The PDK used here is IHP SG13G2 with a modified .lib file: the timing, capacitance and power values were changed, while the .lef, .gds and wire RC files are unchanged. All results below are for the modified .lib, and differ from what the original PDK gives.

<file path="src/rtl/frame_packetizer_pkg.sv">
// Shared constants, FSM state type and header helper for the frame packetizer.
package frame_packetizer_pkg;

    localparam int         HDR_BYTES = 4;
    localparam logic [7:0] SYNC_BYTE = 8'hA5;

    localparam logic [1:0] HDR_IDX_SYNC  = 2'd0;
    localparam logic [1:0] HDR_IDX_FLAGS = 2'd1;
    localparam logic [1:0] HDR_IDX_FRAME = 2'd2;
    localparam logic [1:0] HDR_IDX_PKT   = 2'd3;

    localparam int SOF_BIT = 7;

    typedef enum logic [2:0] {
        ST_IDLE    = 3'd0,
        ST_HDR     = 3'd1,
        ST_PAYLOAD = 3'd2,
        ST_PAD     = 3'd3,
        ST_END     = 3'd4
    } state_e;

    function automatic logic [7:0] hdr_byte(
        input logic [1:0] idx,
        input logic       sof,
        input logic [7:0] fnum,
        input logic [7:0] pidx
    );
        logic [7:0] b;
        b = '0;
        case (idx)
            HDR_IDX_SYNC:  b = SYNC_BYTE;
            HDR_IDX_FLAGS: b[SOF_BIT] = sof;
            HDR_IDX_FRAME: b = fnum;
            default:       b = pidx;
        endcase
        return b;
    endfunction

endpackage

</file>
<file path="src/rtl/frame_packetizer_skid.sv">
// Pixel skid FIFO: synchronous, power-of-2 depth, head word read straight from
// the storage registers so the consumer can register it on the pop cycle.
module pix_skid_fifo #(
    parameter int DATA_WIDTH = 8,
    parameter int DEPTH      = 16
) (
    input  logic                     clk_i,
    input  logic                     rst_ni,
    input  logic                     push_i,
    input  logic                     pop_i,
    input  logic [DATA_WIDTH-1:0]    din_i,
    output logic [DATA_WIDTH-1:0]    dout_o,
    output logic                     full_o,
    output logic                     empty_o,
    output logic [$clog2(DEPTH):0]   level_o
);

    localparam int AW = $clog2(DEPTH);

    logic [DATA_WIDTH-1:0] mem_q [DEPTH];
    logic [AW-1:0]         wr_ptr_q;
    logic [AW-1:0]         rd_ptr_q;
    logic [AW:0]           count_q;
    logic                  do_push;
    logic                  do_pop;

    assign empty_o = (count_q == '0);
    assign full_o  = (count_q == (AW+1)'(DEPTH));
    assign do_pop  = pop_i && !empty_o;
    // A pop on a full FIFO frees the slot the same-cycle push lands in.
    assign do_push = push_i && (!full_o || do_pop);

    always_ff @(posedge clk_i or negedge rst_ni) begin
        if (!rst_ni) begin
            wr_ptr_q <= '0;
            rd_ptr_q <= '0;
            count_q  <= '0;
        end else begin
            if (do_push) wr_ptr_q <= wr_ptr_q + 1'b1;
            if (do_pop)  rd_ptr_q <= rd_ptr_q + 1'b1;
            case ({do_push, do_pop})
                2'b10:   count_q <= count_q + 1'b1;
                2'b01:   count_q <= count_q - 1'b1;
                default: count_q <= count_q;
            endcase
        end
    end

    always_ff @(posedge clk_i) begin
        if (do_push) mem_q[wr_ptr_q] <= din_i;
    end

    assign dout_o  = mem_q[rd_ptr_q];
    assign level_o = count_q;

endmodule

</file>
<file path="src/rtl/frame_packetizer.sv">
// Sensor-side packet producer: splits each frame into fixed-size headed packets.
// Build option PKT_CHECKSUM_EN makes the last packet byte the XOR of payload+pad.
//
//   state   | meaning
//   IDLE    | no frame in flight, waiting for fv rising edge
//   HDR     | emitting the 4 header bytes
//   PAYLOAD | draining skid pixels into the packet
//   PAD     | zero-filling the final packet of a frame
//   END     | frame closed, bump frame number
module frame_packetizer
    import frame_packetizer_pkg::*;
#(
    parameter int DATA_WIDTH   = 8,
    parameter int PACKAGE_SIZE = 4864,
    parameter int SKID_DEPTH   = 16
) (
    input  logic                  wr_clk,
    input  logic                  rst_n,
    input  logic                  fv,
    input  logic                  lv,
    input  logic [DATA_WIDTH-1:0] pix,
    input  logic                  sink_block,
    output logic                  wr_en,
    output logic [DATA_WIDTH-1:0] din,
    output logic [7:0]            frame_num,
    output logic                  pkt_active,
    output logic                  skid_ovf
);

`ifdef PKT_CHECKSUM_EN
    localparam bit CHK_EN = 1'b1;
`else
    localparam bit CHK_EN = 1'b0;
`endif

    localparam int CNT_W = $clog2(PACKAGE_SIZE + 1);
    localparam int LVL_W = $clog2(SKID_DEPTH) + 1;
    localparam logic [CNT_W-1:0] HDR_CNT  = CNT_W'(HDR_BYTES);
    localparam logic [CNT_W-1:0] LAST_IDX = CNT_W'(PACKAGE_SIZE - 1);

    state_e                state_q, state_d;
    logic [1:0]            hdr_idx_q, hdr_idx_d;
    logic [CNT_W-1:0]      byte_cnt_q, byte_cnt_d;
    logic [7:0]            pkt_idx_q, pkt_idx_d;
    logic [7:0]            frame_num_q, frame_num_d;
    logic                  sof_q, sof_d;
    logic                  pend_sof_q, pend_sof_d;
    logic [LVL_W-1:0]      old_left_q, old_left_d;
    logic [DATA_WIDTH-1:0] chk_q, chk_d;
    logic                  fv_d_q;
    logic                  capture_en_q, capture_en_d;
    logic                  skid_ovf_q, skid_ovf_d;
    logic                  wr_en_q, wr_en_d;
    logic [DATA_WIDTH-1:0] din_q, din_d;
    logic                  pkt_active_q, pkt_active_d;

    logic                  fv_rise;
    logic                  push;
    logic                  push_old;
    logic                  pop;
    logic                  skid_drop;
    logic                  cur_avail;
    logic                  cur_cap;
    logic                  sof_taken;
    logic                  pkt_done;
    logic                  more;
    logic [DATA_WIDTH-1:0] skid_dout;
    logic                  skid_full;
    logic                  skid_empty;
    logic [LVL_W-1:0]      skid_level;

    pix_skid_fifo #(
        .DATA_WIDTH (DATA_WIDTH),
        .DEPTH      (SKID_DEPTH)
    ) u_skid (
        .clk_i   (wr_clk),
        .rst_ni  (rst_n),
        .push_i  (push),
        .pop_i   (pop),
        .din_i   (pix),
        .dout_o  (skid_dout),
        .full_o  (skid_full),
        .empty_o (skid_empty),
        .level_o (skid_level)
    );

    assign fv_rise   = fv && !fv_d_q;
    assign push      = fv && lv && (capture_en_q || fv_rise);
    assign skid_drop = push && skid_full && !pop;
    // Once a new frame is pending, only the old_left oldest skid entries belong
    // to the packet being built; everything behind them waits for the next SOF.
    assign push_old  = push && !fv_rise && !pend_sof_q;
    assign cur_avail = pend_sof_q ? (old_left_q != '0) : !skid_empty;
    assign cur_cap   = capture_en_q && !pend_sof_q;

    always_comb begin
        state_d      = state_q;
        hdr_idx_d    = hdr_idx_q;
        byte_cnt_d   = byte_cnt_q;
        pkt_idx_d    = pkt_idx_q;
        frame_num_d  = frame_num_q;
        sof_d        = sof_q;
        pend_sof_d   = pend_sof_q;
        old_left_d   = old_left_q;
        chk_d        = chk_q;
        skid_ovf_d   = skid_ovf_q;
        wr_en_d      = 1'b0;
        din_d        = din_q;
        capture_en_d = capture_en_q;
        pop          = 1'b0;
        sof_taken    = 1'b0;
        pkt_done     = 1'b0;
        more         = 1'b0;

        if (fv_rise)  capture_en_d = 1'b1;
        else if (!fv) capture_en_d = 1'b0;

        if (!sink_block) begin
            unique case (state_q)
                ST_IDLE: begin
                    if (fv_rise || pend_sof_q) begin
                        sof_taken  = 1'b1;
                        wr_en_d    = 1'b1;
                        din_d      = SYNC_BYTE;
                        hdr_idx_d  = HDR_IDX_FLAGS;
                        sof_d      = 1'b1;
                        pkt_idx_d  = '0;
                        pend_sof_d = 1'b0;
                        chk_d      = '0;
                        skid_ovf_d = 1'b0;
                        state_d    = ST_HDR;
                    end
                end
                ST_HDR: begin
                    wr_en_d   = 1'b1;
                    din_d     = hdr_byte(hdr_idx_q, sof_q, frame_num_q, pkt_idx_q);
                    hdr_idx_d = hdr_idx_q + 1'b1;
                    if (hdr_idx_q == HDR_IDX_SYNC && sof_q) skid_ovf_d = 1'b0;
                    if (hdr_idx_q == HDR_IDX_PKT) begin
                        byte_cnt_d = HDR_CNT;
                        state_d    = ST_PAYLOAD;
                    end
                end
                ST_PAYLOAD: begin
                    if (CHK_EN && byte_cnt_q == LAST_IDX) begin
                        wr_en_d    = 1'b1;
                        din_d      = chk_q;
                        byte_cnt_d = byte_cnt_q + 1'b1;
                        pkt_done   = 1'b1;
                        more       = cur_cap || (pend_sof_q ? (old_left_q != '0)
                                                            : (!skid_empty || push_old));
                    end else if (cur_avail) begin
                        pop        = 1'b1;
                        wr_en_d    = 1'b1;
                        din_d      = skid_dout;
                        chk_d      = chk_q ^ skid_dout;
                        byte_cnt_d = byte_cnt_q + 1'b1;
                        if (byte_cnt_q == LAST_IDX) begin
                            pkt_done = 1'b1;
                            more     = cur_cap || (pend_sof_q ? (old_left_q > LVL_W'(1))
                                                  : ((skid_level > LVL_W'(1)) || push_old));
                        end
                    end else if (!cur_cap) begin
                        state_d = (byte_cnt_q == HDR_CNT) ? ST_END : ST_PAD;
                    end
                end
                ST_PAD: begin
                    wr_en_d    = 1'b1;
                    din_d      = '0;
                    byte_cnt_d = byte_cnt_q + 1'b1;
                    if (byte_cnt_q == LAST_IDX) begin
                        if (CHK_EN) din_d = chk_q;
                        state_d = ST_END;
                    end
                end
                ST_END: begin
                    frame_num_d = frame_num_q + 1'b1;
                    if (pend_sof_q || fv_rise) begin
                        sof_taken  = 1'b1;
                        hdr_idx_d  = HDR_IDX_SYNC;
                        sof_d      = 1'b1;
                        pkt_idx_d  = '0;
                        pend_sof_d = 1'b0;
                        chk_d      = '0;
                        state_d    = ST_HDR;
                    end else begin
                        state_d = ST_IDLE;
                    end
                end
                default: state_d = ST_IDLE;
            endcase
        end

        if (pkt_done) begin
            if (more) begin
                hdr_idx_d = HDR_IDX_SYNC;
                sof_d     = 1'b0;
                pkt_idx_d = pkt_idx_q + 1'b1;
                chk_d     = '0;
                state_d   = ST_HDR;
            end else begin
                state_d = ST_END;
            end
        end

        if (pend_sof_q && pop) old_left_d = old_left_q - 1'b1;
        if (fv_rise && !sof_taken && !pend_sof_q) begin
            pend_sof_d = 1'b1;
            old_left_d = skid_level - LVL_W'(pop);
        end

        if (skid_drop) skid_ovf_d = 1'b1;

        pkt_active_d = (state_d != ST_IDLE);
    end

    always_ff @(posedge wr_clk or negedge rst_n) begin
        if (!rst_n) begin
            state_q      <= ST_IDLE;
            hdr_idx_q    <= '0;
            byte_cnt_q   <= '0;
            pkt_idx_q    <= '0;
            frame_num_q  <= '0;
            sof_q        <= 1'b0;
            pend_sof_q   <= 1'b0;
            old_left_q   <= '0;
            chk_q        <= '0;
            fv_d_q       <= 1'b1;
            capture_en_q <= 1'b0;
            skid_ovf_q   <= 1'b0;
            wr_en_q      <= 1'b0;
            din_q        <= '0;
            pkt_active_q <= 1'b0;
        end else begin
            state_q      <= state_d;
            hdr_idx_q    <= hdr_idx_d;
            byte_cnt_q   <= byte_cnt_d;
            pkt_idx_q    <= pkt_idx_d;
            frame_num_q  <= frame_num_d;
            sof_q        <= sof_d;
            pend_sof_q   <= pend_sof_d;
            old_left_q   <= old_left_d;
            chk_q        <= chk_d;
            fv_d_q       <= fv;
            capture_en_q <= capture_en_d;
            skid_ovf_q   <= skid_ovf_d;
            wr_en_q      <= wr_en_d;
            din_q        <= din_d;
            pkt_active_q <= pkt_active_d;
        end
    end

    assign wr_en      = wr_en_q;
    assign din        = din_q;
    assign frame_num  = frame_num_q;
    assign pkt_active = pkt_active_q;
    assign skid_ovf   = skid_ovf_q;

endmodule

</file>
<file path="config.mk">
export PLATFORM = ihp-sg13g2
export DESIGN_NAME = frame_packetizer
export DESIGN_NICKNAME = d
export VERILOG_FILES = /design/src/rtl/frame_packetizer_pkg.sv /design/src/rtl/frame_packetizer_skid.sv /design/src/rtl/frame_packetizer.sv
export SDC_FILE = /design/constraint.sdc
export NUM_CORES = 1
export LEC_CHECK = 0
export BUFFER_PORTS_ARGS = -buffer_cell sg13g2_buf_4
export CORE_MARGIN = 20
export CORE_UTILIZATION = 30
export DETAILED_ROUTE_END_ITERATION = 16
export LIB_FILES = /design/modified/sg13g2_stdcell_typ_1p20V_25C.lib
export SETUP_SLACK_MARGIN = 0.2
export SYNTH_ARGS = -nofsm -noshare
export SYNTH_HDL_FRONTEND = slang
export SYNTH_SLANG_ARGS = --single-unit
</file>
<file path="constraint.sdc">
create_clock -name wr_clk -period 5.8 [get_ports wr_clk]
set_input_delay 1.16 -clock wr_clk [delete_from_list [all_inputs] [get_ports wr_clk]]
set_output_delay 1.16 -clock wr_clk [all_outputs]
set_load 0.1 [all_outputs]
</file>
<file path="ihp-sg13g2_excerpts/config.mk">
# From ihp-sg13g2/config.mk (excerpt)
# A value set with ?= is a default, which the design's own settings replace.
export DONT_USE_CELLS += \
sg13g2_lgcp_1 \
sg13g2_sighold \
sg13g2_slgcp_1 \
sg13g2_dfrbp_2
export MIN_ROUTING_LAYER    ?= Metal2
export MAX_ROUTING_LAYER    ?= Metal5
</file>
<file path="ihp-sg13g2_excerpts/tech.lef">
# From ihp-sg13g2/lef/sg13g2_tech.lef (excerpt)
LAYER Metal2
  TYPE ROUTING ;
  DIRECTION VERTICAL ;
  PITCH 0.48 ;
  WIDTH 0.20 ;
END Metal2
LAYER Metal3
  TYPE ROUTING ;
  DIRECTION HORIZONTAL ;
  PITCH 0.42 ;
  WIDTH 0.20 ;
END Metal3
LAYER Metal4
  TYPE ROUTING ;
  DIRECTION VERTICAL ;
  PITCH 0.48 ;
  WIDTH 0.20 ;
END Metal4
LAYER Metal5
  TYPE ROUTING ;
  DIRECTION HORIZONTAL ;
  PITCH 0.42 ;
  WIDTH 0.20 ;
END Metal5
# From ihp-sg13g2/lef/sg13g2_stdcell.lef (excerpt)
SITE CoreSite
  CLASS CORE ;
  SIZE 0.48 BY 3.78 ;
END CoreSite
</file>
<file path="ihp-sg13g2_excerpts/setRC.tcl">
# From ihp-sg13g2/setRC.tcl (excerpt)
# Resistance in kohm and capacitance in pF, per um of wire. Final timing uses extracted values instead.
set_layer_rc -layer Metal2 -resistance 2.53519E-03 -capacitance 1.69121E-04
set_layer_rc -layer Metal3 -resistance 1.54329E-03 -capacitance 1.82832E-04
set_layer_rc -layer Metal4 -resistance 6.31424E-04 -capacitance 1.66454E-04
set_layer_rc -layer Metal5 -resistance 6.84051E-04 -capacitance 8.57431E-05
set_wire_rc -signal -resistance 2.07259E-03 -capacitance 1.73072E-04
set_wire_rc -clock -resistance 2.48603E-03 -capacitance 1.44812E-04
</file>
<file path="ihp-sg13g2_excerpts/modified/cells.lib">
/* Modified .lib (not the original IHP SG13G2 values) */
/* Excerpt of the modified library that the flow read. It holds, for a selection of cell families,
   the type with the most instances after synthesis of the first run. Some cells of the worst setup
   path after synthesis of the first run are included. Delay tables are given for some arcs of that
   path, cut to the rows and columns near its slews and loads. Of an arc's conditions, only those
   that set its delay on the path are kept. The other tables are samples, cut to their first index
   points. Other cells, attributes and tables are omitted. */
/* /design/modified/sg13g2_stdcell_typ_1p20V_25C.lib (modified) */
library (sg13g2_stdcell_typ_1p20V_25C) {
  delay_model : table_lookup;
  capacitive_load_unit (1,pf);
  leakage_power_unit : "1pW";
  time_unit : "1ns";
  voltage_unit : "1V";
  nom_voltage : 1.2;
  power_lut_template (POWER_7x7ds1) {
    variable_1 : input_transition_time;
    variable_2 : total_output_net_capacitance;
  }
  lu_table_template (TIMING_DELAY_7x7ds1) {
    variable_1 : input_net_transition;
    variable_2 : total_output_net_capacitance;
  }
  power_lut_template (passive_POWER_7x1ds1) {
    variable_1 : input_transition_time;
  }
  cell (sg13g2_a21oi_1) {
    area : 9.072;
    cell_leakage_power : 123.635;
    pin (Y) {
      direction : "output";
      function : "!((A1*A2)+B1)";
      timing () {
        related_pin : "A1";
        timing_sense : negative_unate;
        timing_type : combinational;
        cell_rise (TIMING_DELAY_7x7ds1) {
          index_1 ("0.0186, 0.0966, 0.174");
          index_2 ("0.001, 0.0234, 0.039");
          values ( \
            "0.0713035, 0.271629, 0.408479", \
            "0.110425, 0.320966, 0.458461", \
            "0.13184, 0.362447, 0.501691" \
          );
        }
      }
    }
    pin (A1) {
      direction : "input";
      capacitance : 0.00286322;
    }
    pin (A2) {
      direction : "input";
      capacitance : 0.00289702;
    }
    pin (B1) {
      direction : "input";
      capacitance : 0.00273438;
    }
  }
  cell (sg13g2_and2_1) {
    area : 9.072;
    cell_leakage_power : 188.526;
    pin (X) {
      direction : "output";
      function : "(A*B)";
    }
    pin (A) {
      direction : "input";
      capacitance : 0.00211032;
    }
    pin (B) {
      direction : "input";
      capacitance : 0.00210498;
    }
  }
  cell (sg13g2_and4_1) {
    area : 14.5152;
    pin (X) {
      direction : "output";
      function : "(A*B*C*D)";
      timing () {
        related_pin : "D";
        timing_sense : positive_unate;
        timing_type : combinational;
        cell_rise (TIMING_DELAY_7x7ds1) {
          index_1 ("0.0186, 0.0966");
          index_2 ("0.001, 0.0234, 0.039");
          values ( \
            "0.142462, 0.226965, 0.273403", \
            "0.170971, 0.255865, 0.302173" \
          );
        }
      }
    }
    pin (A) {
      direction : "input";
      capacitance : 0.00196691;
    }
    pin (B) {
      direction : "input";
      capacitance : 0.00207151;
    }
    pin (C) {
      direction : "input";
      capacitance : 0.00206769;
    }
    pin (D) {
      direction : "input";
      capacitance : 0.00207429;
    }
  }
  cell (sg13g2_buf_1) {
    area : 7.2576;
    cell_leakage_power : 99.2853;
    pin (X) {
      direction : "output";
      function : "A";
      internal_power () {
        related_pin : "A";
        rise_power (POWER_7x7ds1) {
          index_1 ("0.0186, 0.0966, 0.174");
          index_2 ("0.001, 0.0234");
          values ( \
            "0.0068573, 0.0073493", \
            "0.00653166, 0.00693493", \
            "0.00657725, 0.00687308" \
          );
        }
      }
    }
    pin (A) {
      direction : "input";
      capacitance : 0.00194652;
    }
  }
  cell (sg13g2_buf_8) {
    area : 23.5872;
    pin (X) {
      direction : "output";
      function : "A";
      timing () {
        related_pin : "A";
        timing_sense : positive_unate;
        timing_type : combinational;
        cell_rise (TIMING_DELAY_7x7ds1) {
          index_1 ("0.0186, 0.0966");
          index_2 ("0.001, 0.1872");
          values ( \
            "0.0676032, 0.15574", \
            "0.113351, 0.202911" \
          );
        }
      }
    }
    pin (A) {
      direction : "input";
      capacitance : 0.00736657;
    }
  }
  cell (sg13g2_dfrbpq_1) {
    area : 48.9888;
    cell_leakage_power : 423.728;
    pin (Q) {
      direction : "output";
      function : "IQ";
      timing () {
        related_pin : "CLK";
        timing_sense : non_unate;
        timing_type : rising_edge;
        cell_rise (TIMING_DELAY_7x7ds1) {
          index_1 ("0.0186, 0.0966, 0.174");
          index_2 ("0.001, 0.0234, 0.039");
          values ( \
            "0.168817, 0.23928, 0.286062", \
            "0.209394, 0.280478, 0.327385", \
            "0.237116, 0.30807, 0.354965" \
          );
        }
      }
    }
    pin (CLK) {
      direction : "input";
      capacitance : 0.00207726;
      internal_power () {
        rise_power (passive_POWER_7x1ds1) {
          index_1 ("0.0186, 0.0966");
          values ( \
            "0.00961072, 0.00927463" \
          );
        }
      }
    }
    pin (D) {
      direction : "input";
      capacitance : 0.00106471;
    }
    pin (RESET_B) {
      direction : "input";
      capacitance : 0.00381499;
    }
    ff (IQ,IQN) {
      clear : "RESET_B'";
      clocked_on : "CLK";
      next_state : "D";
    }
  }
  cell (sg13g2_inv_1) {
    area : 5.4432;
    cell_leakage_power : 85.0543;
    pin (Y) {
      direction : "output";
      function : "!(A)";
      timing () {
        related_pin : "A";
        timing_sense : negative_unate;
        timing_type : combinational;
        cell_rise (TIMING_DELAY_7x7ds1) {
          index_1 ("0.0186, 0.0966");
          index_2 ("0.001, 0.0234");
          values ( \
            "0.0335205, 0.138382", \
            "0.0649284, 0.207628" \
          );
        }
      }
    }
    pin (A) {
      direction : "input";
      capacitance : 0.0029248;
    }
  }
  cell (sg13g2_mux2_1) {
    area : 18.144;
    cell_leakage_power : 335.021;
    pin (X) {
      direction : "output";
      function : "(!S*A0)+(S*A1)";
      timing () {
        related_pin : "S";
        timing_sense : negative_unate;
        timing_type : combinational;
        when : "(A0 * !A1)";
        cell_fall (TIMING_DELAY_7x7ds1) {
          index_1 ("0.0186, 0.0966, 0.174");
          index_2 ("0.001, 0.0234");
          values ( \
            "0.160784, 0.237433", \
            "0.199511, 0.276077", \
            "0.224189, 0.300617" \
          );
        }
      }
      internal_power () {
        related_pin : "S";
        rise_power (POWER_7x7ds1) {
          index_1 ("0.0186, 0.0966");
          index_2 ("0.001, 0.0234");
          values ( \
            "0.00653527, 0.00680931", \
            "0.00646951, 0.00672965" \
          );
        }
      }
    }
    pin (A0) {
      direction : "input";
      capacitance : 0.00294738;
    }
    pin (A1) {
      direction : "input";
      capacitance : 0.00305769;
    }
    pin (S) {
      direction : "input";
      capacitance : 0.00535333;
    }
  }
  cell (sg13g2_nand2_1) {
    area : 7.2576;
    cell_leakage_power : 67.4338;
    pin (Y) {
      direction : "output";
      function : "!(A*B)";
      timing () {
        related_pin : "A";
        timing_sense : negative_unate;
        timing_type : combinational;
        cell_rise (TIMING_DELAY_7x7ds1) {
          index_1 ("0.0186, 0.0966, 0.174");
          index_2 ("0.001, 0.0234");
          values ( \
            "0.0249898, 0.0955463", \
            "0.0480762, 0.142464", \
            "0.0595972, 0.179639" \
          );
        }
      }
    }
    pin (A) {
      direction : "input";
      capacitance : 0.00256848;
    }
    pin (B) {
      direction : "input";
      capacitance : 0.00265053;
    }
  }
  cell (sg13g2_nor2_1) {
    area : 7.2576;
    cell_leakage_power : 127.702;
    pin (Y) {
      direction : "output";
      function : "!(A+B)";
      timing () {
        related_pin : "A";
        timing_sense : negative_unate;
        timing_type : combinational;
        cell_rise (TIMING_DELAY_7x7ds1) {
          index_1 ("0.0186, 0.0966");
          index_2 ("0.001, 0.0234");
          values ( \
            "0.059566, 0.245542", \
            "0.0931671, 0.289737" \
          );
        }
      }
    }
    pin (A) {
      direction : "input";
      capacitance : 0.00310149;
    }
    pin (B) {
      direction : "input";
      capacitance : 0.00297744;
    }
  }
  cell (sg13g2_o21ai_1) {
    area : 9.072;
    cell_leakage_power : 113.976;
    pin (Y) {
      direction : "output";
      function : "!((A1+A2)*B1)";
      timing () {
        related_pin : "A2";
        timing_sense : negative_unate;
        timing_type : combinational;
        cell_rise (TIMING_DELAY_7x7ds1) {
          index_1 ("0.0186, 0.0966");
          index_2 ("0.001, 0.0234");
          values ( \
            "0.0736896, 0.272619", \
            "0.110751, 0.31751" \
          );
        }
      }
    }
    pin (A1) {
      direction : "input";
      capacitance : 0.00364127;
    }
    pin (A2) {
      direction : "input";
      capacitance : 0.00360785;
    }
    pin (B1) {
      direction : "input";
      capacitance : 0.0034664;
    }
  }
  cell (sg13g2_or2_1) {
    area : 9.072;
    cell_leakage_power : 124.087;
    pin (X) {
      direction : "output";
      function : "(A+B)";
    }
    pin (A) {
      direction : "input";
      capacitance : 0.00254281;
    }
    pin (B) {
      direction : "input";
      capacitance : 0.00236603;
    }
  }
  cell (sg13g2_or3_1) {
    area : 12.7008;
    pin (X) {
      direction : "output";
      function : "(A+B+C)";
      timing () {
        related_pin : "B";
        timing_sense : positive_unate;
        timing_type : combinational;
        cell_fall (TIMING_DELAY_7x7ds1) {
          index_1 ("0.0186, 0.0966");
          index_2 ("0.001, 0.0234, 0.039");
          values ( \
            "0.183193, 0.290424, 0.344534", \
            "0.223469, 0.331084, 0.385777" \
          );
        }
      }
    }
    pin (A) {
      direction : "input";
      capacitance : 0.00267206;
    }
    pin (B) {
      direction : "input";
      capacitance : 0.00260346;
    }
    pin (C) {
      direction : "input";
      capacitance : 0.00247517;
    }
  }
  cell (sg13g2_tiehi) {
    area : 7.2576;
    cell_leakage_power : 52.8402;
    pin (L_HI) {
      direction : "output";
      function : "1";
    }
  }
  cell (sg13g2_xnor2_1) {
    area : 14.5152;
    cell_leakage_power : 325.261;
    pin (Y) {
      direction : "output";
      function : "!(A^B)";
      timing () {
        related_pin : "A";
        timing_sense : non_unate;
        timing_type : combinational;
        cell_rise (TIMING_DELAY_7x7ds1) {
          index_1 ("0.0186, 0.0966");
          index_2 ("0.001, 0.0234, 0.039");
          values ( \
            "0.0674512, 0.231155, 0.34267", \
            "0.101603, 0.271043, 0.38301" \
          );
        }
      }
    }
    pin (A) {
      direction : "input";
      capacitance : 0.00607153;
    }
    pin (B) {
      direction : "input";
      capacitance : 0.00549537;
    }
  }
}
</file>
(results with the modified .lib)
## After elaboration in Yosys (flattened, before gate mapping)

Memory sizes are Yosys's and may differ from the RTL's.
Index checks and enable logic that the tools add are counted.

- Output and inout port bits: 19
- Register bits after elaboration: 67
- RAM bits: 128
- Input port bits: 13
- Bits in latches: 0
- Logic and storage cells: 164
- ROM bits: 0
- Memories kept: 1

- Shift operators: 0
- Div/mod/pow operators: 0
- Bitwise logic cells: 1
- Order comparisons: 2
- Eq/ne operators: 20
- Muxes and demuxes: 68
- Add/sub/neg operators: 10
- Multiply operators: 0
- Reduce and logical (&&, ||, !) cells: 45

Memories:

| name | depth | bits a word | rd ports | clocked after memory_dff | write ports | line | text |
|---|---|---|---|---|---|---|---|
| u_skid.mem_q | 16 | 8 | 1 | 0 | 1 | frame_packetizer_skid.sv:20 | `logic [DATA_WIDTH-1:0] mem_q [DEPTH];` |

Operators by type and width:

| operator | number |
|---|---|
| two-way mux 8 bit | 7 |
| case mux 13 bit (3 select lines) | 1 |
| two-way mux 1 bit | 34 |
| case mux 8 bit (4 select lines) | 1 |
| two-way mux 3 bit | 9 |
| two-way mux 13 bit | 2 |
| case mux 7 bit (3 select lines) | 1 |
| adder 8 x 1 -> 8 bit (second input constant) | 2 |
| case mux 3 bit (5 select lines) | 1 |
| logical AND 1 bit | 14 |
| adder 13 x 1 -> 13 bit (second input constant) | 1 |
| == test 13 bit (second input constant) | 1 |
| == test 13 x 3 -> 1 bit (second input constant) | 1 |
| AND reduction 4 bit | 3 |
| greater-than comparator 5 x 1 -> 1 bit (second input constant) | 2 |
| two-way mux 2 bit | 5 |
| two-way mux 5 bit | 2 |
| case mux 5 bit (2 select lines) | 1 |
| subtractor 5 x 1 -> 5 bit (second input constant) | 2 |
| nonzero test 3 bit | 3 |
| adder 4 x 1 -> 4 bit (second input constant) | 2 |
| nonzero test 2 bit | 4 |
| zero test 1 bit | 7 |
| == test 2 bit (second input constant) | 3 |
| other kinds (24) | 37 |

## Longest topological paths before layout

Gate-level depths: netlist of the first run.

- Word-level depth: 16
- Mapped depth: 10
- Depth with buffers taken out: 6

## Cells and area by module

Synthesis of the first run repeated with hierarchy kept, for this count alone.

- Cells, all modules: 821
- Area, all modules: 17715.2 um^2

By module, submodules not included:

| module | cells each | times used | sequential area each (um^2) | area an instance (um^2) |
|---|---|---|---|---|
| pix_skid_fifo | 489 | 1 | 6907.4 | 12274.2 |
| frame_packetizer | 332 | 1 | 2645.4 | 5441.1 |

## Worst setup path before layout of the first run

No wires, ideal clock.

- Path kind: in2reg
- Start point: in sink_block
- End point: mem u_skid.mem_q[15][0]
- Required time: 5.666 ns
- Path buffers: 4
- Setup time: 0.134 ns
- Stages: 9
- Slack: 3.150 ns
- Arrival: 2.516 ns
- Path through: buf_1 > or3_1 > buf_4 > o21ai_1 > and3_1 > buf_8 > and4_1 > buf_8 > mux2_1

- Cells in the longest elaborated chain, start to end: 6

Ends and longest elaborated chain:

| item | line | text |
|---|---|---|
| from (decl) | frame_packetizer.sv:22 | `input logic sink_block,` |
| two-way mux 1 bit | frame_packetizer.sv:118 | `if (!sink_block) begin` |
| logical AND 1 bit | frame_packetizer_skid.sv:29 | `assign do_pop = pop_i && !empty_o;` |
| logical OR 1 bit | frame_packetizer_skid.sv:31 | `assign do_push = push_i && (!full_o \|\| do_pop);` |
| logical AND 1 bit | frame_packetizer_skid.sv:31 |  |
| two-way mux 1 bit | frame_packetizer_skid.sv:50 | `if (do_push) mem_q[wr_ptr_q] <= din_i;` |
| two-way mux 1 bit (implied by the code) | frame_packetizer_skid.sv:50 |  |
| to (decl) | frame_packetizer_skid.sv:20 |  |

No other way between the ends.

## Final worst setup path of the first run

- Start point: in sink_block
- End point: mem u_skid.mem_q[9][1]

Same word-level chain as after synthesis.

## Cells and area after synthesis of the first run, for the excerpt's cell types

Instances and area:

| library cell | number | area (um^2) |
|---|---|---|
| dfrbpq_1 | 195 | 9552.8 |
| mux2_1 | 155 | 2812.3 |
| buf_1 | 49 | 355.6 |
| nor2_1 | 42 | 304.8 |
| nand2_1 | 34 | 246.8 |
| inv_1 | 33 | 179.6 |
| o21ai_1 | 27 | 244.9 |
| a21oi_1 | 23 | 208.7 |
| xnor2_1 | 18 | 261.3 |
| and2_1 | 12 | 108.9 |
| and4_1 | 5 | 72.6 |
| or2_1 | 3 | 27.2 |
| buf_8 | 2 | 47.2 |
| or3_1 | 2 | 25.4 |
| tiehi | 1 | 7.3 |
| other types (18) | 219 | 3294.3 |
| total | 820 | 17749.6 |

## Slew, load and delay along the worst setup path after synthesis of the first run

No wires, ideal clock.

- Path kind: in2reg
- Input arrival: 1.1600 ns

Arcs:

| library cell | pins | edge in and out | slew at the input (ns) | fanout | output load (pF) | cell delay (ns) | arrival at the output (ns) |
|---|---|---|---|---|---|---|---|
| buf_1 | A -> X | fall -> fall | 0.0000 | 5 | 0.0152 | 0.0964 | 1.2564 |
| or3_1 | B -> X | fall -> fall | 0.0672 | 1 | 0.0030 | 0.2181 | 1.4745 |
| buf_4 | A -> X | fall -> fall | 0.0494 | 4 | 0.0177 | 0.1075 | 1.5820 |
| o21ai_1 | A2 -> Y | fall -> rise | 0.0357 | 4 | 0.0130 | 0.1890 | 1.7710 |
| and3_1 | C -> X | rise -> rise | 0.2078 | 1 | 0.0075 | 0.1860 | 1.9570 |
| buf_8 | A -> X | rise -> rise | 0.0527 | 10 | 0.0293 | 0.1011 | 2.0580 |
| and4_1 | D -> X | rise -> rise | 0.0357 | 1 | 0.0075 | 0.1732 | 2.2313 |
| buf_8 | A -> X | rise -> rise | 0.0586 | 8 | 0.0432 | 0.1112 | 2.3425 |
| mux2_1 | S -> X | rise -> fall | 0.0440 | 1 | 0.0011 | 0.1737 | 2.5161 |

- Arrival: 2.5161 ns
- Required time: 5.6658 ns
- Slack: 3.1497 ns

(results with the modified .lib)
==> results of run 1 <==
## worst max-delay path, delay by kind of cell
kind                   cells  cell delay, ps
AND/OR/NAND/NOR            3            1560
multiplexers               1             400
AO/OA/AOI/OAI              1             380
buffers and inverters      1             100
## worst min-delay path by stage
stage | endpoint | cells after the start
6_report | u_skid.wr_ptr_q[0] | 1
5_1_grt | u_skid.rd_ptr_q[3] | 1
4_1_cts | u_skid.rd_ptr_q[3] | 1
3_5_place_dp | u_skid.rd_ptr_q[3] | 1
3_3_place_gp | u_skid.wr_ptr_q[3] | 1
2_1_floorplan | u_skid.wr_ptr_q[0] | 1
## power breakdown
group / switching, mW / internal, mW
combinational: 0.578 / 0.553
sequential: 0.229 / 2.18
clock: 0.350 / 0.993
## cell usage in the layout (no fill, tap or decap), drive strengths merged
cell type,synthesis,layout
a21oi,23,23
nand2,35,35
nor2,42,42
nand3,29,29
and4,5,5
nor4,8,8
mux2,155,155
and3,5,5
xnor2,18,18
or2,3,3
nand4,18,18
a21o,6,6
buf,86,139
xor2,17,17
nor3,24,24
o21ai,27,27
or3,2,2
dfrbpq,195,195
nand3b,6,6
inv,33,33
tiehi,1,128
mux4,32,32
nor2b,10,10
and2,12,12
nand2b,9,9
a22oi,18,18
or4,1,1
## stage by stage
stage / std cells / total power [mW] / util / setup WS (ps) / hold slack (ps)
2_1_floorplan: 947 / 3.278 / - / 3150 / 301.7
3_3_place_gp: 948 / 3.542 / 0.3237 / 2059 / 316.9
3_5_place_dp: 948 / 3.568 / 0.3237 / 2049 / 321.7
4_1_cts: 1000 / 4.913 / 0.3501 / 2519 / 331.2
5_1_grt: 1000 / 5.108 / 0.3501 / 2314 / 352.3
6_report: 1000 / 4.888 / 0.3501 / 2482 / 330.8
## registers in the layout (all words and copies together) (netlist names), 4 cells and up
signal and count:
u_skid.mem_q 128, byte_cnt_q 13, din 8, frame_num 8, pkt_idx_q 8, old_left_q 5
u_skid.level_o 5, u_skid.rd_ptr_q 4, u_skid.wr_ptr_q 4
## kinds of logic (layout without fill, tap and decap cells)
group / after synthesis / count (layout) / share of synthesized area
xor+xnor: 35 / 35 / 0.02862
compound gates: 74 / 74 / 0.04085
mux: 187 / 187 / 0.2271
simple gates: 209 / 209 / 0.1092
other cells: 1 / 128 / 0.0004089
flops: 195 / 195 / 0.5382
buf+inv: 119 / 172 / 0.05561
## per-layer routing
metal | vias up | GRT usage | routed length [um]
Metal5 | - | 0 | 0
Metal4 | 0 | 0 | 285
Metal3 | 43 | 0.08310 | 13560
Metal2 | 2826 | 0.1225 | 16190
Metal1 | 3295 | - | -
## cell type report
class | instances | share of cell area
inverter | 33 | 0.008869
sequential | 195 | 0.4717
tie | 128 | 0.04587
clock buffer | 52 | 0.07561
timing repair buffer | 87 | 0.04229
multi-input combinational | 505 | 0.3557
## synth_stat cells, types with 3 or more instances
cell	instances	share of area
nor4_1	6	0.0037
a21o_1	6	0.0043
nand3b_1	6	0.0043
mux2_1	155	0.16
nor2_1	42	0.017
buf_4	16	0.013
nor3_1	20	0.010
o21ai_1	27	0.014
nand4_1	18	0.011
mux4_1	32	0.069
and3_1	5	0.0036
or2_1	3	0.0015
nand2b_1	9	0.0046
nand2_1	34	0.014
buf_1	49	0.020
nor2b_1	10	0.0051
dfrbpq_1	195	0.54
xnor2_1	18	0.015
and4_1	5	0.0041
a22oi_1	18	0.011
and2_1	12	0.0061
nand3_1	29	0.015
nor3_2	4	0.0037
a21oi_1	23	0.012
xor2_1	17	0.014
inv_1	33	0.010
buf_2	19	0.0097
==> out/qor.txt, run 1 <==
clock buffer depth: 3
min Tclk post-route: 3318 ps
yosys warns: 1
post_cts resized: 0
Setup crit start: sink_block
Tapcells: 0
Ports: 32
r2r startpoint: state_q[2]
most common flop cell mapped by yosys: dfrbpq_1
RePlAce Congestion: 0.4629
Register Area: 9553 sq um
worst setup path end: u_skid.mem_q[9][1]
Finished Cell Area: 20,250 sq um
layout net count: 1,012
Crit Path Max Fanout: 8
First-pass DRT Iterations: 4
Antenna Nets Post-Route: 0
Die X: 283.2 um
crit-path cells: buf_4 -> or3_1 -> o21ai_1 -> nand2_2 -> nor3_1 -> mux2_1
actual slew at the worst max-slew pin: 1296 ps
Worst-path clk slew: 30 ps
f_max: 301.4 MHz
vias: 6,164
clock sink total: 195
drt total wl: 30.04 mm
Wirelength per Cell: 30.04 um
R2R Path End: u_skid.mem_q[9][1]
crit end category: flop
Req. time, crit path: 6090 ps
Slew HR: 0.4833
CTS tree: built
DR vias/cell: 6.164
clk root buf: buf_8
CTS H-Tree Depth: 5
failing checks: max-fanout violations
DRC errors left: 0
share of layout cells above drive strength 1: 0.09000
Crit-path slowest cell: nor3_1
Worst EP arrival: 3610 ps
HP Start: u_skid.wr_ptr_q[0]
P_leak: 2279 nW
n_diodes: 0
HPWL Detailed: 22.12 mm
area of the multi-input gates: 7203 sq um
Final setup viols: 0
area grow syn2layout: 14.10%
Netlist Area Pre-Place: 17,750 sq um
worst-skew pair later-pin latency: 440 ps
starting density of the core: 0.3069
Avg Cell Area, Syn: 21.65 sq um
initial antenna violation count: 0
Netlist cell types: 33
Worst R2R Setup Slack: 2710 ps
Congestion Overflow GR: 0
vias in the first global route: 6,608
Site Rows: 63
initial DRC count: 242
IO Port Bufs: 31
Tot GR Track Use: 0.05041
pwr/cell area: 241.4 nW/um^2
number of fill cells: 3,570
pins over their fanout limit: 1
Setup TNS Final: 0 ps
Chip Height: 283.2 um
kind of critical path: input pin to flop
Num CTS Buffers: 49
Post-CTS Setup Inserts: 0
peak supply drop: 1938 uV
period utilisation layout: 0.5720
hold buffers post-CTS: 0
unrepaired setup endpoints after global routing: no
final hold vios: 0
global-route wire length before repair: 47.22 mm
post-synthesis sequential area ratio: 0.5382
largest net degree at the start of global routing: 17
placed cell area: 18,720 sq um
total core area: 57,840 sq um
Startpoint Class: input pin
status: finished, violations left
die area: 80,230 sq um
hold crit path type: flop to flop
Cells after Synth: 820
Final Skew: 6.373 ps
FF+latch count, synth: 195
fin. max-slew vios: 0
slowest cell delay on critical path: 1060 ps
worst r2r path cells: 6
max-cap violation count: 0
Note: power is estimated with default switching activity, not from simulation.
==> run 2: changes to the inputs <==
--- a/config.mk
+++ b/config.mk
@@ -5,6 +5,7 @@
 export SDC_FILE = /design/constraint.sdc
 export NUM_CORES = 1
 export LEC_CHECK = 0
+export ABC_AREA = 1
 export BUFFER_PORTS_ARGS = -buffer_cell sg13g2_buf_4
 export CORE_MARGIN = 20
 export CORE_UTILIZATION = 30
==> constraint.sdc (replaced) <==
create_clock -name wr_clk -period 3.13 [get_ports wr_clk]
set_input_delay 0.626 -clock wr_clk [delete_from_list [all_inputs] [get_ports wr_clk]]
set_output_delay 0.626 -clock wr_clk [all_outputs]
set_load 0.1 [all_outputs]
(results with the modified .lib)
==> run 2 against run 1 <==
The flow still finishes with violations (max-fanout violations). Via count up 31%. First-iteration DRC count grew 41%. Die area grew 0.96%. Critical path depth is 6 higher. Routed wire length rose by 11%. Global-route usage increased by 0.45 points. Combinational power rose by 100%. Cell count rose by 39%. Worst hold slack worse by 13 ps. Synthesized cell count grew 40%. Sequential power increased by 84%. Clock skew up 13 ps.
==> out/qor.txt, run 2 <==
Register Area: 9553 sq um
Post-synth top cells: 266 x nand2_1, 195 x dfrbpq_1, 174 x o21ai_1
global-route wire length before repair: 52.37 mm
area of the multi-input gates: 6998 sq um
Num CTS Buffers: 49
CTS tree: built
Synth area leaders: dfrbpq_1 53%, nand2_1 11%, o21ai_1 8.8%
Antenna Nets Post-Route: 0
largest area contributor in the netlist: dfrbpq_1
FF+latch count, synth: 195
yosys warns: 1
most common flop cell mapped by yosys: dfrbpq_1
failing checks: max-fanout violations
fin. max-slew vios: 0
Largest Register: u_skid.mem_q
share of the synthesized area in the top cell type: 0.5322
largest net degree at the start of global routing: 17
min Tclk post-route: 2353 ps
DRC errors left: 0
Setup TNS Final: 0 ps
max-cap violation count: 0
CTS H-Tree Depth: 5
First-pass DRT Iterations: 4
clock buffer depth: 3
Slew HR: 0.8075
Metal4 WL: 611 um
biggest regs: u_skid.mem_q: 128 flops, byte_cnt_q: 13 flops
P_leak: 2269 nW
peak supply drop: 9331 uV
area grow syn2layout: 15.31%
Routed Metal2 length: 16.97 mm
slowest cell delay on critical path: 340 ps
total core area: 59,110 sq um
Avg Cell Area, Syn: 15.65 sq um
initial DRC count: 341
status: finished, violations left
most common cell in the netlist: nand2_1
Site Rows: 64
n_diodes: 0
Req. time, crit path: 3440 ps
Die X: 284.6 um
Congestion Overflow GR: 0
clk root buf: buf_8
actual slew at the worst max-slew pin: 482.7 ps
top sig layer: Metal4
kind of critical path: flop to flop
post-synthesis sequential area ratio: 0.5322
Cells after Synth: 1,147
hold crit path type: flop to flop
Top Family by Delay on Critical Path: buffers and inverters
Crit Path Max Fanout: 8
crit-path cells: inv_2 -> buf_1 -> buf_1 -> buf_1 -> nand2b_1 -> nand3_1 -> nand4_1 -> a21o_1 -> nand3_1 -> nand3_1 -> o21ai_1 -> inv_1
Wirelength per Cell: 24.01 um
Startpoint Class: flop
drt total wl: 33.25 mm
share of layout cells above drive strength 1: 0.1004
Final Util: 0.3502
vias: 8,058
Tot GR Track Use: 0.05493
hold buffers post-CTS: 0
vias in the first global route: 8,199
period utilisation layout: 0.7516
buffers plus inverters on the worst setup path: 5
pins over their fanout limit: 1
Crit-path slowest cell: buf_1
Worst EP arrival: 2660 ps
pwr/cell area: 444.9 nW/um^2
f_max: 425.1 MHz
Tapcells: 0
worst-skew pair later-pin latency: 450 ps
max reg flops: 128
number of fill cells: 3,837
commonest non-fill, non-tap cells in the layout: 266 x nand2_1, 195 x dfrbpq_1, 174 x o21ai_1, 128 x tiehi, 92 x buf_1
RePlAce Congestion: 0.4839
starting density of the core: 0.3037
commonest non-fill, non-tap cell in the layout: nand2_1
Netlist cell types: 31
unrepaired setup endpoints after global routing: no
DR vias/cell: 5.818
Worst-path clk slew: 30 ps
Netlist Area Pre-Place: 17,950 sq um
die area: 81,000 sq um
IO Port Bufs: 31
Ports: 32
post_cts resized: 0
Chip Height: 284.6 um
Final setup viols: 0
final hold vios: 0
HPWL Detailed: 25.09 mm
initial antenna violation count: 0
layout net count: 1,397
Final Skew: 19.37 ps
routed wl Metal3: 15.67 mm
Post-CTS Setup Inserts: 0
clock sink total: 195
crit end category: flop
-- run 2: cell types whose count changed after synthesis, sizes merged, moves of 57 or more --
| cell | before | now |
|---|---|---|
| inv | 33 | 98 |
| nand2 | 35 | 289 |
| o21ai | 27 | 174 |
| nand3 | 29 | 86 |
| mux2 | 155 | 2 |
| nand2b | 9 | 75 |
-- run 2: kinds of logic after synthesis --
logic type / Yosys count / synth area share
simple gates: 564 / 0.2663
xor+xnor: 22 / 0.01779
flops: 195 / 0.5322
other cells: 1 / 0.0004043
compound gates: 201 / 0.1038
mux: 2 / 0.002022
buf+inv: 162 / 0.07753
-- run 2: path summary, 6_finish.rpt --
path / from / end / slack [ps] / cells after the start
max: u_skid.rd_ptr_q[0] / din[1] / 780 / 12
min: u_skid.mem_q[13][4] / u_skid.mem_q[13][4] / 320 / 2
max reg2reg: u_skid.rd_ptr_q[0] / din[1] / 780 / 12
min reg2reg: u_skid.mem_q[13][4] / u_skid.mem_q[13][4] / 320 / 2
max in group asynchronous: rst_n / byte_cnt_q[6] / 1860 / 4
min in group asynchronous: rst_n / old_left_q[3] / 410 / 1
-- run 2: power breakdown --
group          switching, mW  internal (mW)  total [mW]
Sequential             0.374           4.07        4.44
Clock                  0.663           1.84        2.51
Combinational           1.49          0.772        2.26
Total                   2.53           6.68        9.21
-- run 2: area by class of cell --
type | count | share of cell area
Sequential cell | 195 | 0.4615
Multi-Input combinational cell | 789 | 0.3381
Clock buffer | 52 | 0.07398
Timing Repair Buffer | 123 | 0.05400
Tie cell | 128 | 0.04488
Inverter | 98 | 0.02752
-- run 2: worst min-delay path: stages (launching register included) --
cell and delay, ps:
dfrbpq_1 190, nand2_1 40, o21ai_1 50
-- run 2: per-layer routing --
layer | vias up | global-route usage
Metal5 | - | 0
Metal4 | 0 | 0.0002674
Metal3 | 124 | 0.09420
Metal2 | 3679 | 0.1286
Metal1 | 4255 | -
-- run 2: through the flow --
stage	instances	total power, mW	area, sq um	hold slack, ps	setup WS [ps]
2_1_floorplan	1274	6.038	18870	293.7	985.2
3_3_place_gp	1333	6.671	19170	305.6	613.3
3_5_place_dp	1333	6.722	19170	311.0	521.5
4_1_cts	1385	9.242	20700	322.4	782.5
5_1_grt	1385	9.711	20700	332.8	522.0
6_report	1385	9.209	20700	317.5	777.5
==> run 3: changes to the inputs <==
--- a/config.mk
+++ b/config.mk
@@ -5,7 +5,7 @@
 export SDC_FILE = /design/constraint.sdc
 export NUM_CORES = 1
 export LEC_CHECK = 0
-export ABC_AREA = 1
+export ABC_AREA = 0
 export BUFFER_PORTS_ARGS = -buffer_cell sg13g2_buf_4
 export CORE_MARGIN = 20
 export CORE_UTILIZATION = 30
==> constraint.sdc (replaced) <==
create_clock -name wr_clk -period 2.02 [get_ports wr_clk]
set_input_delay 0.404 -clock wr_clk [delete_from_list [all_inputs] [get_ports wr_clk]]
set_output_delay 0.404 -clock wr_clk [all_outputs]
set_load 0.1 [all_outputs]
(results with the modified .lib)
==> run 3 against run 2 <==
The flow still finishes with violations (max-fanout violations). Global-route usage shrank 0.51 points. Clock power up 54%. Power increased by 55%. Sequential power rose by 56%.
==> out/qor.txt, run 3 (synthesis gave the netlist of run 1 again) <==
Req. time, crit path: 2330 ps
Most common cell on crit path: a21o_1
vias in the first global route: 6,858
clock sink total: 195
die area: 80,230 sq um
Net Switching: 3.404 mW
commonest non-fill, non-tap cells in the layout: 190 x dfrbpq_1, 155 x mux2_1, 128 x tiehi, 77 x buf_1, 41 x buf_2
Num CTS Buffers: 49
DRC errors left: 0
final hold vios: 0
Register Area: 9562 sq um
hold buffers post-CTS: 0
drt total wl: 29.99 mm
worst-skew pair later-pin latency: 440 ps
Finished Cell Area: 21,070 sq um
HPWL Detailed: 22.99 mm
Tot GR Track Use: 0.04979
RePlAce Congestion: 0.4610
Final Skew: 5.267 ps
failing checks: max-fanout violations
CTS tree: built
Ports: 32
Slew HR: 0.8631
min Tclk post-route: 1776 ps
n_diodes: 0
power share of the combinational group: 0.242
kind of critical path: flop to flop
number of fill cells: 3,495
area grow syn2layout: 18.73%
Congestion Overflow GR: 0
Top Family by Delay on Critical Path: simple AND/OR/NAND/NOR gates
Worst path depth: 7
total core area: 57,840 sq um
IO Port Bufs: 31
Crit-path slowest cell: nor4_2
largest net degree at the start of global routing: 17
global-route wire length before repair: 47.19 mm
Tapcells: 0
max-cap violation count: 0
initial DRC count: 252
share of layout cells above drive strength 1: 0.1539
fin. max-slew vios: 0
crit-path cells: or3_1 -> nor4_2 -> o21ai_1 -> buf_2 -> buf_1 -> a21o_1 -> a21o_1
status: finished, violations left
Final setup viols: 0
CTS H-Tree Depth: 5
DR vias/cell: 6.041
starting density of the core: 0.3069
Switching Fraction: 0.2387
worst r2r path cells: 7
initial antenna violation count: 0
Post-Place Worst Slack: -15.27 ps
Chip Height: 283.2 um
Startpoint Class: flop
Crit Path Max Fanout: 6
Largest Register: u_skid.mem_q
Die X: 283.2 um
Worst Hold Path Cells: 2
fin worst setup slack: 244.3 ps
crit end category: flop
sequential power share: 0.486
period utilisation layout: 0.8791
max reg flops: 128
Cell Int Power: 10.86 mW
biggest regs: u_skid.mem_q: 128 flops, byte_cnt_q: 13 flops
P_leak: 2251 nW
peak supply drop: 10,860 uV
placed cell area: 19,210 sq um
layout net count: 1,084
clk root buf: buf_8
hold crit path type: input pin to flop
slowest cell delay on critical path: 300 ps
Worst-path clk slew: 30 ps
clock group share of total power: 0.271
actual slew at the worst max-slew pin: 343.1 ps
pwr/cell area: 676.8 nW/um^2
First-pass DRT Iterations: 4
commonest non-fill, non-tap cell in the layout: dfrbpq_1
clock buffer depth: 3
f_max: 563.2 MHz
area of the multi-input gates: 7294 sq um
Antenna Nets Post-Route: 0
pins over their fanout limit: 1
Wirelength per Cell: 27.98 um
buffers plus inverters on the worst setup path: 2
vias: 6,476
Worst EP arrival: 2090 ps
Site Rows: 63
unrepaired setup endpoints after global routing: yes
-- run 3: cell count changes in the layout (fill, tap and decap cells not counted), moves of 49 or more --
cell      change
mux2_1      +153
nand3_1      -57
nand2b_1     -66
o21ai_1     -147
nand2_1     -233
inv_1        -49
-- run 3: path summary, 6_finish.rpt --
path                                    from       endpoint  slack, ps
setup / recovery           u_skid.level_o[0]  byte_cnt_q[2]        240
hold / removal                            fv         fv_d_q        140
setup reg to reg           u_skid.level_o[0]  byte_cnt_q[2]        240
hold reg to reg                 frame_num[4]   frame_num[4]        330
max in group asynchronous              rst_n          wr_en       1200
min in group asynchronous              rst_n  old_left_q[3]        380
-- run 3: worst register-to-register path: cells and delay by family, from the launching register on --
| family | cells | stage delay, ps |
|---|---|---|
| AO/OA/AOI/OAI | 3 | 520 |
| flip-flops | 1 | 230 |
| buffers and inverters | 2 | 320 |
| AND/OR/NAND/NOR | 2 | 570 |
-- run 3: power groups by stage --
stage / registers (mW) / logic, mW / clock network (mW)
global route: 7.07 / 3.77 / 4.06
detailed placement: 6.98 / 3.37 / 0
global placement: 6.96 / 3.32 / 0
finish: 6.94 / 3.46 / 3.87
CTS: 6.94 / 3.39 / 3.90
floorplan: 6.92 / 2.51 / 0
-- run 3: final cells by class --
type	count	share of cell area
clock buffers	52	0.07266
multi-input cells	505	0.3461
repair buffers	159	0.07490
inverters	33	0.008523
tie cells	128	0.04408
flip-flops and latches	195	0.4537
-- run 3: stage by stage --
stage                     cells  hold slack (ps)  total power, mW  setup TNS, ps    util
after CTS                  1063            107.0            14.24              0  0.3593
after global placement     1010            317.9            10.28         -32.89  0.3322
after detailed placement   1010            320.7            10.35         -48.86  0.3322
after global routing       1072            118.5            14.90              0  0.3644
after floorplan             947            301.5            9.425              0       -
final                      1072            142.4            14.26              0  0.3644
-- run 3: what timing repair did --
| item | CTS | global route |
|---|---|---|
| setup endpoints to repair | 107 | 148 |
| setup buffers | 1 | 9 |
| pin swaps | 2 | 11 |
| resized for setup | 10 | 54 |
-- run 3: layer usage --
metal,global-route usage,wire (um)
Metal5,0,0
Metal4,0,422
Metal3,0.07927,13000
Metal2,0.1246,16570
